--- src/rtl/mem_pkg.sv ---
// Shared types for the memory-access stage: op encoding, exception causes, FSM states.
package mem_pkg;

  typedef enum logic [3:0] {
    NONE = 4'd0,
    LB   = 4'd1,
    LH   = 4'd2,
    LW   = 4'd3,
    LBU  = 4'd4,
    LHU  = 4'd5,
    SB   = 4'd6,
    SH   = 4'd7,
    SW   = 4'd8
  } mem_op_t;

  localparam logic [1:0] CAUSE_LOAD_MISALIGN  = 2'd0;
  localparam logic [1:0] CAUSE_STORE_MISALIGN = 2'd1;
  localparam logic [1:0] CAUSE_LOAD_TIMEOUT   = 2'd2;
  localparam logic [1:0] CAUSE_STORE_TIMEOUT  = 2'd3;

  typedef enum logic [1:0] {
    ST_IDLE,
    ST_WAIT_GNT,
    ST_WAIT_RVALID
  } state_t;

  function automatic logic is_load(mem_op_t op);
    return op inside {LB, LH, LW, LBU, LHU};
  endfunction

  function automatic logic is_store(mem_op_t op);
    return op inside {SB, SH, SW};
  endfunction

  function automatic logic is_half(mem_op_t op);
    return op inside {LH, LHU, SH};
  endfunction

  function automatic logic is_word(mem_op_t op);
    return op inside {LW, SW};
  endfunction

endpackage

--- src/rtl/lsu_align.sv ---
// Combinational lane logic: store byte enables / lane replication and load extraction / extension.
module lsu_align
  import mem_pkg::*;
(
  input  mem_op_t     op_i,
  input  logic [1:0]  off_i,
  input  logic [31:0] wdata_i,
  input  logic [31:0] rdata_i,
  output logic [3:0]  be_o,
  output logic [31:0] wdata_o,
  output logic [31:0] rdata_o
);

  logic [7:0]  byte_sel;
  logic [15:0] half_sel;

  always_comb begin
    be_o     = 4'b0000;
    wdata_o  = 32'h0;
    rdata_o  = 32'h0;
    byte_sel = rdata_i[{off_i, 3'b000} +: 8];
    half_sel = rdata_i[{off_i[1], 4'b0000} +: 16];
    case (op_i)
      SB: begin
        be_o    = 4'b0001 << off_i;
        wdata_o = {4{wdata_i[7:0]}};
      end
      SH: begin
        be_o    = 4'b0011 << off_i;
        wdata_o = {2{wdata_i[15:0]}};
      end
      SW: begin
        be_o    = 4'b1111;
        wdata_o = wdata_i;
      end
      LB: begin
        be_o    = 4'b0001 << off_i;
        rdata_o = {{24{byte_sel[7]}}, byte_sel};
      end
      LBU: begin
        be_o    = 4'b0001 << off_i;
        rdata_o = {24'h0, byte_sel};
      end
      LH: begin
        be_o    = 4'b0011 << off_i;
        rdata_o = {{16{half_sel[15]}}, half_sel};
      end
      LHU: begin
        be_o    = 4'b0011 << off_i;
        rdata_o = {16'h0, half_sel};
      end
      LW: begin
        be_o    = 4'b1111;
        rdata_o = rdata_i;
      end
      default: begin
        be_o = 4'b0000;
      end
    endcase
  end

endmodule

--- src/rtl/mem_stage.sv ---
// Memory-access pipeline stage (EX -> MEM -> WB) driving a req/gnt/rvalid data bus.
// Optional MEM_MISALIGN_TRAP_EN: trap misaligned half/word accesses instead of force-aligning them.
module mem_stage
  import mem_pkg::*;
#(
  parameter int unsigned TIMEOUT_CYC = 255
) (
  input  logic        clk_i,
  input  logic        rst_i,
  input  logic        ex_valid_i,
  input  logic [3:0]  ex_mem_op_i,
  input  logic [31:0] ex_alu_result_i,
  input  logic [31:0] ex_wdata_i,
  input  logic [4:0]  ex_rd_addr_i,
  input  logic        ex_rd_we_i,
  input  logic [31:0] ex_pc_i,
  output logic        hold_o,
  output logic        data_req_o,
  output logic        data_we_o,
  output logic [3:0]  data_be_o,
  output logic [31:0] data_addr_o,
  output logic [31:0] data_wdata_o,
  input  logic        data_gnt_i,
  input  logic        data_rvalid_i,
  input  logic [31:0] data_rdata_i,
  output logic        wb_valid_o,
  output logic [4:0]  wb_rd_addr_o,
  output logic        wb_rd_we_o,
  output logic [31:0] wb_wdata_o,
  output logic        exc_valid_o,
  output logic [1:0]  exc_cause_o,
  output logic [31:0] exc_pc_o,
  output logic [31:0] exc_tval_o
);

  logic        occ_q, occ_d;
  mem_op_t     op_q, op_d;
  logic [31:0] addr_q, addr_d, wdata_q, wdata_d, pc_q, pc_d;
  logic [4:0]  rd_q, rd_d;
  logic        rd_we_q, rd_we_d;
  state_t      state_q, state_d;
  logic [31:0] cnt_q, cnt_d;

  logic        wb_valid_q, wb_valid_d, wb_rd_we_q, wb_rd_we_d;
  logic [4:0]  wb_rd_addr_q, wb_rd_addr_d;
  logic [31:0] wb_wdata_q, wb_wdata_d;
  logic        exc_valid_q, exc_valid_d;
  logic [1:0]  exc_cause_q, exc_cause_d, cause_now;
  logic [31:0] exc_pc_q, exc_pc_d, exc_tval_q, exc_tval_d;

  logic        ld, st, mem, misalign, done, exc_now, timeout_hit, req;
  logic [31:0] eff_addr, load_data, lane_wdata;
  logic [3:0]  lane_be;

  assign ld  = is_load(op_q);
  assign st  = is_store(op_q);
  assign mem = ld | st;

`ifdef MEM_MISALIGN_TRAP_EN
  assign misalign = (is_half(op_q) && addr_q[0]) || (is_word(op_q) && (addr_q[1:0] != 2'b00));
  assign eff_addr = addr_q;
`else
  assign misalign = 1'b0;
  assign eff_addr = is_word(op_q) ? {addr_q[31:2], 2'b00} :
                    is_half(op_q) ? {addr_q[31:1], 1'b0} : addr_q;
`endif

  assign timeout_hit = (TIMEOUT_CYC != 0) && (state_q != ST_IDLE) && (cnt_q == TIMEOUT_CYC);

  lsu_align u_align (
    .op_i    (op_q),
    .off_i   (eff_addr[1:0]),
    .wdata_i (wdata_q),
    .rdata_i (data_rdata_i),
    .be_o    (lane_be),
    .wdata_o (lane_wdata),
    .rdata_o (load_data)
  );

  // Bus FSM; a timeout drops the request in the same cycle it fires.
  always_comb begin
    state_d   = state_q;
    cnt_d     = cnt_q;
    req       = 1'b0;
    done      = 1'b0;
    exc_now   = 1'b0;
    cause_now = CAUSE_LOAD_MISALIGN;
    if (occ_q) begin
      case (state_q)
        ST_IDLE: begin
          if (!mem) begin
            done = 1'b1;
          end else if (misalign) begin
            done      = 1'b1;
            exc_now   = 1'b1;
            cause_now = ld ? CAUSE_LOAD_MISALIGN : CAUSE_STORE_MISALIGN;
          end else begin
            req   = 1'b1;
            cnt_d = 32'd0;
            if (!data_gnt_i)  state_d = ST_WAIT_GNT;
            else if (ld)      state_d = ST_WAIT_RVALID;
            else              done    = 1'b1;
          end
        end
        ST_WAIT_GNT: begin
          if (timeout_hit) begin
            done      = 1'b1;
            exc_now   = 1'b1;
            cause_now = ld ? CAUSE_LOAD_TIMEOUT : CAUSE_STORE_TIMEOUT;
            state_d   = ST_IDLE;
            cnt_d     = 32'd0;
          end else begin
            req = 1'b1;
            if (data_gnt_i) begin
              cnt_d   = 32'd0;
              state_d = ld ? ST_WAIT_RVALID : ST_IDLE;
              done    = !ld;
            end else if (TIMEOUT_CYC != 0) begin
              cnt_d = cnt_q + 32'd1;
            end
          end
        end
        ST_WAIT_RVALID: begin
          if (timeout_hit) begin
            done      = 1'b1;
            exc_now   = 1'b1;
            cause_now = CAUSE_LOAD_TIMEOUT;
            state_d   = ST_IDLE;
            cnt_d     = 32'd0;
          end else if (data_rvalid_i) begin
            done    = 1'b1;
            state_d = ST_IDLE;
            cnt_d   = 32'd0;
          end else if (TIMEOUT_CYC != 0) begin
            cnt_d = cnt_q + 32'd1;
          end
        end
        default: begin
          state_d = ST_IDLE;
          cnt_d   = 32'd0;
        end
      endcase
    end else begin
      state_d = ST_IDLE;
      cnt_d   = 32'd0;
    end
  end

  assign hold_o       = occ_q && !done;
  assign data_req_o   = req;
  assign data_we_o    = req && st;
  assign data_be_o    = req ? lane_be : 4'b0000;
  assign data_addr_o  = req ? {eff_addr[31:2], 2'b00} : 32'h0;
  assign data_wdata_o = req ? lane_wdata : 32'h0;

  always_comb begin
    occ_d   = occ_q;
    op_d    = op_q;
    addr_d  = addr_q;
    wdata_d = wdata_q;
    rd_d    = rd_q;
    rd_we_d = rd_we_q;
    pc_d    = pc_q;
    if (!hold_o) begin
      occ_d   = ex_valid_i;
      op_d    = ex_valid_i ? mem_op_t'(ex_mem_op_i) : NONE;
      addr_d  = ex_valid_i ? ex_alu_result_i : 32'h0;
      wdata_d = ex_valid_i ? ex_wdata_i : 32'h0;
      rd_d    = ex_valid_i ? ex_rd_addr_i : 5'd0;
      rd_we_d = ex_valid_i && ex_rd_we_i;
      pc_d    = ex_valid_i ? ex_pc_i : 32'h0;
    end
  end

  // Write-back and exception packets are registered one cycle after done.
  always_comb begin
    wb_valid_d   = done;
    wb_rd_addr_d = done ? rd_q : 5'd0;
    wb_rd_we_d   = done && rd_we_q && !exc_now && !st;
    wb_wdata_d   = 32'h0;
    if (done && !exc_now && !st) wb_wdata_d = ld ? load_data : addr_q;
    exc_valid_d  = exc_now;
    exc_cause_d  = exc_now ? cause_now : 2'd0;
    exc_pc_d     = exc_now ? pc_q : 32'h0;
    exc_tval_d   = exc_now ? addr_q : 32'h0;
  end

  always_ff @(posedge clk_i or posedge rst_i) begin
    if (rst_i) begin
      occ_q        <= 1'b0;
      op_q         <= NONE;
      addr_q       <= 32'h0;
      wdata_q      <= 32'h0;
      rd_q         <= 5'd0;
      rd_we_q      <= 1'b0;
      pc_q         <= 32'h0;
      state_q      <= ST_IDLE;
      cnt_q        <= 32'd0;
      wb_valid_q   <= 1'b0;
      wb_rd_addr_q <= 5'd0;
      wb_rd_we_q   <= 1'b0;
      wb_wdata_q   <= 32'h0;
      exc_valid_q  <= 1'b0;
      exc_cause_q  <= 2'd0;
      exc_pc_q     <= 32'h0;
      exc_tval_q   <= 32'h0;
    end else begin
      occ_q        <= occ_d;
      op_q         <= op_d;
      addr_q       <= addr_d;
      wdata_q      <= wdata_d;
      rd_q         <= rd_d;
      rd_we_q      <= rd_we_d;
      pc_q         <= pc_d;
      state_q      <= state_d;
      cnt_q        <= cnt_d;
      wb_valid_q   <= wb_valid_d;
      wb_rd_addr_q <= wb_rd_addr_d;
      wb_rd_we_q   <= wb_rd_we_d;
      wb_wdata_q   <= wb_wdata_d;
      exc_valid_q  <= exc_valid_d;
      exc_cause_q  <= exc_cause_d;
      exc_pc_q     <= exc_pc_d;
      exc_tval_q   <= exc_tval_d;
    end
  end

  assign wb_valid_o   = wb_valid_q;
  assign wb_rd_addr_o = wb_rd_addr_q;
  assign wb_rd_we_o   = wb_rd_we_q;
  assign wb_wdata_o   = wb_wdata_q;
  assign exc_valid_o  = exc_valid_q;
  assign exc_cause_o  = exc_cause_q;
  assign exc_pc_o     = exc_pc_q;
  assign exc_tval_o   = exc_tval_q;

endmodule

--- config.mk ---
export PLATFORM = asap7
export DESIGN_NAME = mem_stage
export DESIGN_NICKNAME = d
export VERILOG_FILES = /design/src/rtl/mem_pkg.sv /design/src/rtl/lsu_align.sv /design/src/rtl/mem_stage.sv
export SDC_FILE = /design/constraint.sdc
export NUM_CORES = 1
export LEC_CHECK = 0
export ABC_AREA = 0
export BUFFER_PORTS_ARGS = -buffer_cell BUFx2_ASAP7_75t_R
export CAP_MARGIN = 20
export CORE_ASPECT_RATIO = 0.9
export CORE_UTILIZATION = 50
export CORNER = WC
export CTS_CLUSTER_DIAMETER = 30
export CTS_CLUSTER_SIZE = 24
export DETAILED_ROUTE_END_ITERATION = 7
export PLACE_DENSITY = 0.78
export SYNTH_ARGS = -nofsm -noshare
export SYNTH_HDL_FRONTEND = slang
export SYNTH_SLANG_ARGS = --single-unit
--- constraint.sdc ---
# times in ps, capacitances in fF
create_clock -name clk_i -period 1450 [get_ports clk_i]
set_input_delay 145 -clock clk_i [delete_from_list [all_inputs] [get_ports clk_i]]
set_output_delay 145 -clock clk_i [all_outputs]
set_load 1 [all_outputs]
==> impl_metrics.yaml <==
run_status:
  status: "completed"
logic_synthesis:
  synth_area_leader_cell: "DFFASRHQNx1"
  synth-seq-cells: 246
  synth_warnings: 1
  syn_inst: 1230
  netlist_top_cells_count: "DFFASRHQNx1, INVx1, AO21x1"
  synthTopCellsByArea: "DFFASRHQNx1, AO21x1, AND3x1, INVx1, NOR2x1"
  async_flop_share_pct: 100
  seq_area_frac_synth_pct: 52.9
  avgSynthCellArea_um2: 0.143
  ys_types: 39
  synthFlopType: "DFFASRHQNx1"
  synth_top_area_share_pct: 52.9
  synthesis.area_um2: 176
  synth_most_common_cell: "DFFASRHQNx1"
global_routing:
  grt_overflow: 0
  grt_use_total_pct: 11.4
  grt_max_degree: 93
  grt_pass1_vias: 11800
  grt_pass1_wl_um: 6380
clock_tree:
  clkLatencyLatePin_ps: 135
  cts_setup_buffers: 0
  clock_path_buffers: 3
  cts.repair.resized: 0
  path_clk_slew_ps: 41
  cts_tree: "built"
  cts_buffers: 14
  numClockSinks: 246
  clock_tree.root_cell: "BUFx4"
  cts_hold_buf: 0
  h-tree-depth: 1
die:
  io_pins: 320
  start_util_pct: 50.9
  dieArea_um2: 431
  die_x_um: 21.8
  fp.coreArea_um2: 346
  die_y_um: 19.8
  rows: 65
final_layout:
  area_growth_pct: 19.6
  drive_above_1_share_pct: 29.6
  diodes: 0
  fill_cells: 1848
  nets: 1871
drt:
  wl_m3_um: 1940
  m4WireLength_um: 621
  drt_iter0_drc: 407
  route.layer.m2.wl_um: 1390
  dr_total_vias: 13100
  drc: 0
  drtPass1Iterations: 4
  wl_per_cell_um: 2.28
  ant_nets: 0
  wirelength_um: 4240
  avgViaCountPerCell: 7.08
worst_setup_path:
  startpoint_type: "register"
  critPathSlowestCell: "OR4x1"
  crit_required_ps: 1305
  crit_fanout: 47
  critical_path.top_delay_family: "simple AND/OR/NAND/NOR gates"
  worstSetupStartpoint: "cnt_q[13]"
  path_cells: "AND4x1 > AND5x1 > AND4x2 > NAND2x2 > INVx2 > OR4x1 > INVx4 > BUFx2"
  worstSetupEndpointType: "output port"
  cp_slowest_stage_delay_ps: 138
  path_class: "register to output port"
  arrival_ps: 992
  crit_buf_inv: 3
  r2r_start: "cnt_q[0]"
pwr:
  p_leak_nw: 2130
  peakVddDrop_mv: 2.12
  powerDensity_nw_per_um2: 2810
placement:
  dp_slack_ps: 459
  hpwl_um: 3130
  globalplace.congestion: 0.617
  port_buffers: 317
timing:
  setup_ws_ps: 313
  drv_slew: 0
  setup_viol: 0
  rsz0062_at_grt: "false"
  worst_pin_slew_ps: 282
  hold_viol: 0
  fmax_mhz: 880
  skew_ps: 16.9
  finalCriticalPeriod_ps: 1137
  slew_headroom_pct: 11.8
  finalCritPeriodShare_pct: 78.4
  fin_tns_setup_ps: 0
min_path:
  hp-start: "ex_mem_op_i[0]"
  hold_path_class: "input pin to register"
flow_run:
  drv_cap: 0
[metal layers]
layer	track usage [%]	share of wire, %	vias up
M6	0	0	0
M3	22.1	46	1143
M5	4.15	6.6	0
M7	0	0	-
M1	-	-	4750
M4	3.93	15	234
M2	26.5	33	7020
[cell usage in the layout, fill, tap and decap left out, drive strengths merged, types with 12 or more instances in the layout]
master     instances
AND2              55
AND3             128
AO21             132
AO221             17
AO222             12
AOI21             14
BUF              341
DFFASRHQN        246
INV              224
NAND2             18
NOR2             104
OA21              48
OA22              16
OAI21             19
OR3               29
TIEHI            246
[worst paths after layout]
| path | end | slack (ps) | depth (start not counted) |
|---|---|---|---|
| max | hold_o | 313 | 8 |
| min reg2reg | wb_rd_addr_o[4] | 73 | 1 |
| max in group asynchronous | wb_wdata_o[3] | 996 | 4 |
| min | op_q[0] | 52 | 3 |
| max reg2reg | pc_q[22] | 432 | 9 |
| min in group asynchronous | exc_pc_o[2] | 54 | 2 |
[registers in the layout, summed over array words and instances (netlist names)]
name and count:
addr_q 32, cnt_q 32, exc_cause_o 2, exc_pc_o 32, exc_tval_o 32, occ_q 1, op_q 4, pc_q 32
rd_q 5, rd_we_q 1, state_q 2, wb_rd_addr_o 5, wb_rd_we_o 1, wb_valid_o 1, wb_wdata_o 32, wdata_q 32
[final cells by class]
| class | count | area (um^2) | area share (%) |
|---|---|---|---|
| repair buffers | 326 | 24.0 | 11.4 |
| inverters | 224 | 9.94 | 4.72 |
| clock inverters | 1 | 0.408 | 0.194 |
| well taps | 130 | 3.79 | 1.80 |
| multi-input cells | 668 | 66.0 | 31.3 |
| flip-flops and latches | 246 | 93.3 | 44.3 |
| clock buffers | 15 | 2.41 | 1.14 |
| tie cells | 248 | 10.8 | 5.15 |
[power by group]
group / switching (mW) / internal, mW / total (mW) / leakage, nW
registers: 0.0292 / 0.169 / 0.199 / 483
clock network: 0.0468 / 0.0260 / 0.0728 / 49.5
logic: 0.184 / 0.135 / 0.320 / 1590
total: 0.260 / 0.330 / 0.592 / 2130
[cells by family after synthesis]
logic type                 after synthesis  share of synthesized area, %
AOI/OAI and AO/OA                      276                          16.8
xor gates and xnor gates                13                          1.18
adders and majority gates                1                        0.0745
buffers and inverters                  314                          9.51
DFF                                    246                          52.9
other                                    2                        0.0497
and+or+nand+nor                        378                          19.4
[worst min-delay path: cells and delay by family]
kind / cells / cell delay, ps
buffers and inverters: 1 / 23
AOI/OAI and AO/OA: 1 / 26
and+or+nand+nor: 1 / 22
[through the flow]
step,hold WS (ps),std cells,power [mW],util (%),instance area [um^2]
floorplan,83.8,1476,0.473,-,187
global placement,85.3,1842,0.516,60.1,208
detailed placement,85.7,1842,0.520,60.1,208
CTS,48.6,1858,0.591,60.9,211
global route,42.6,1858,0.614,60.9,211
finish,51.5,1858,0.592,60.9,211
(Power assumes the default switching activity.)
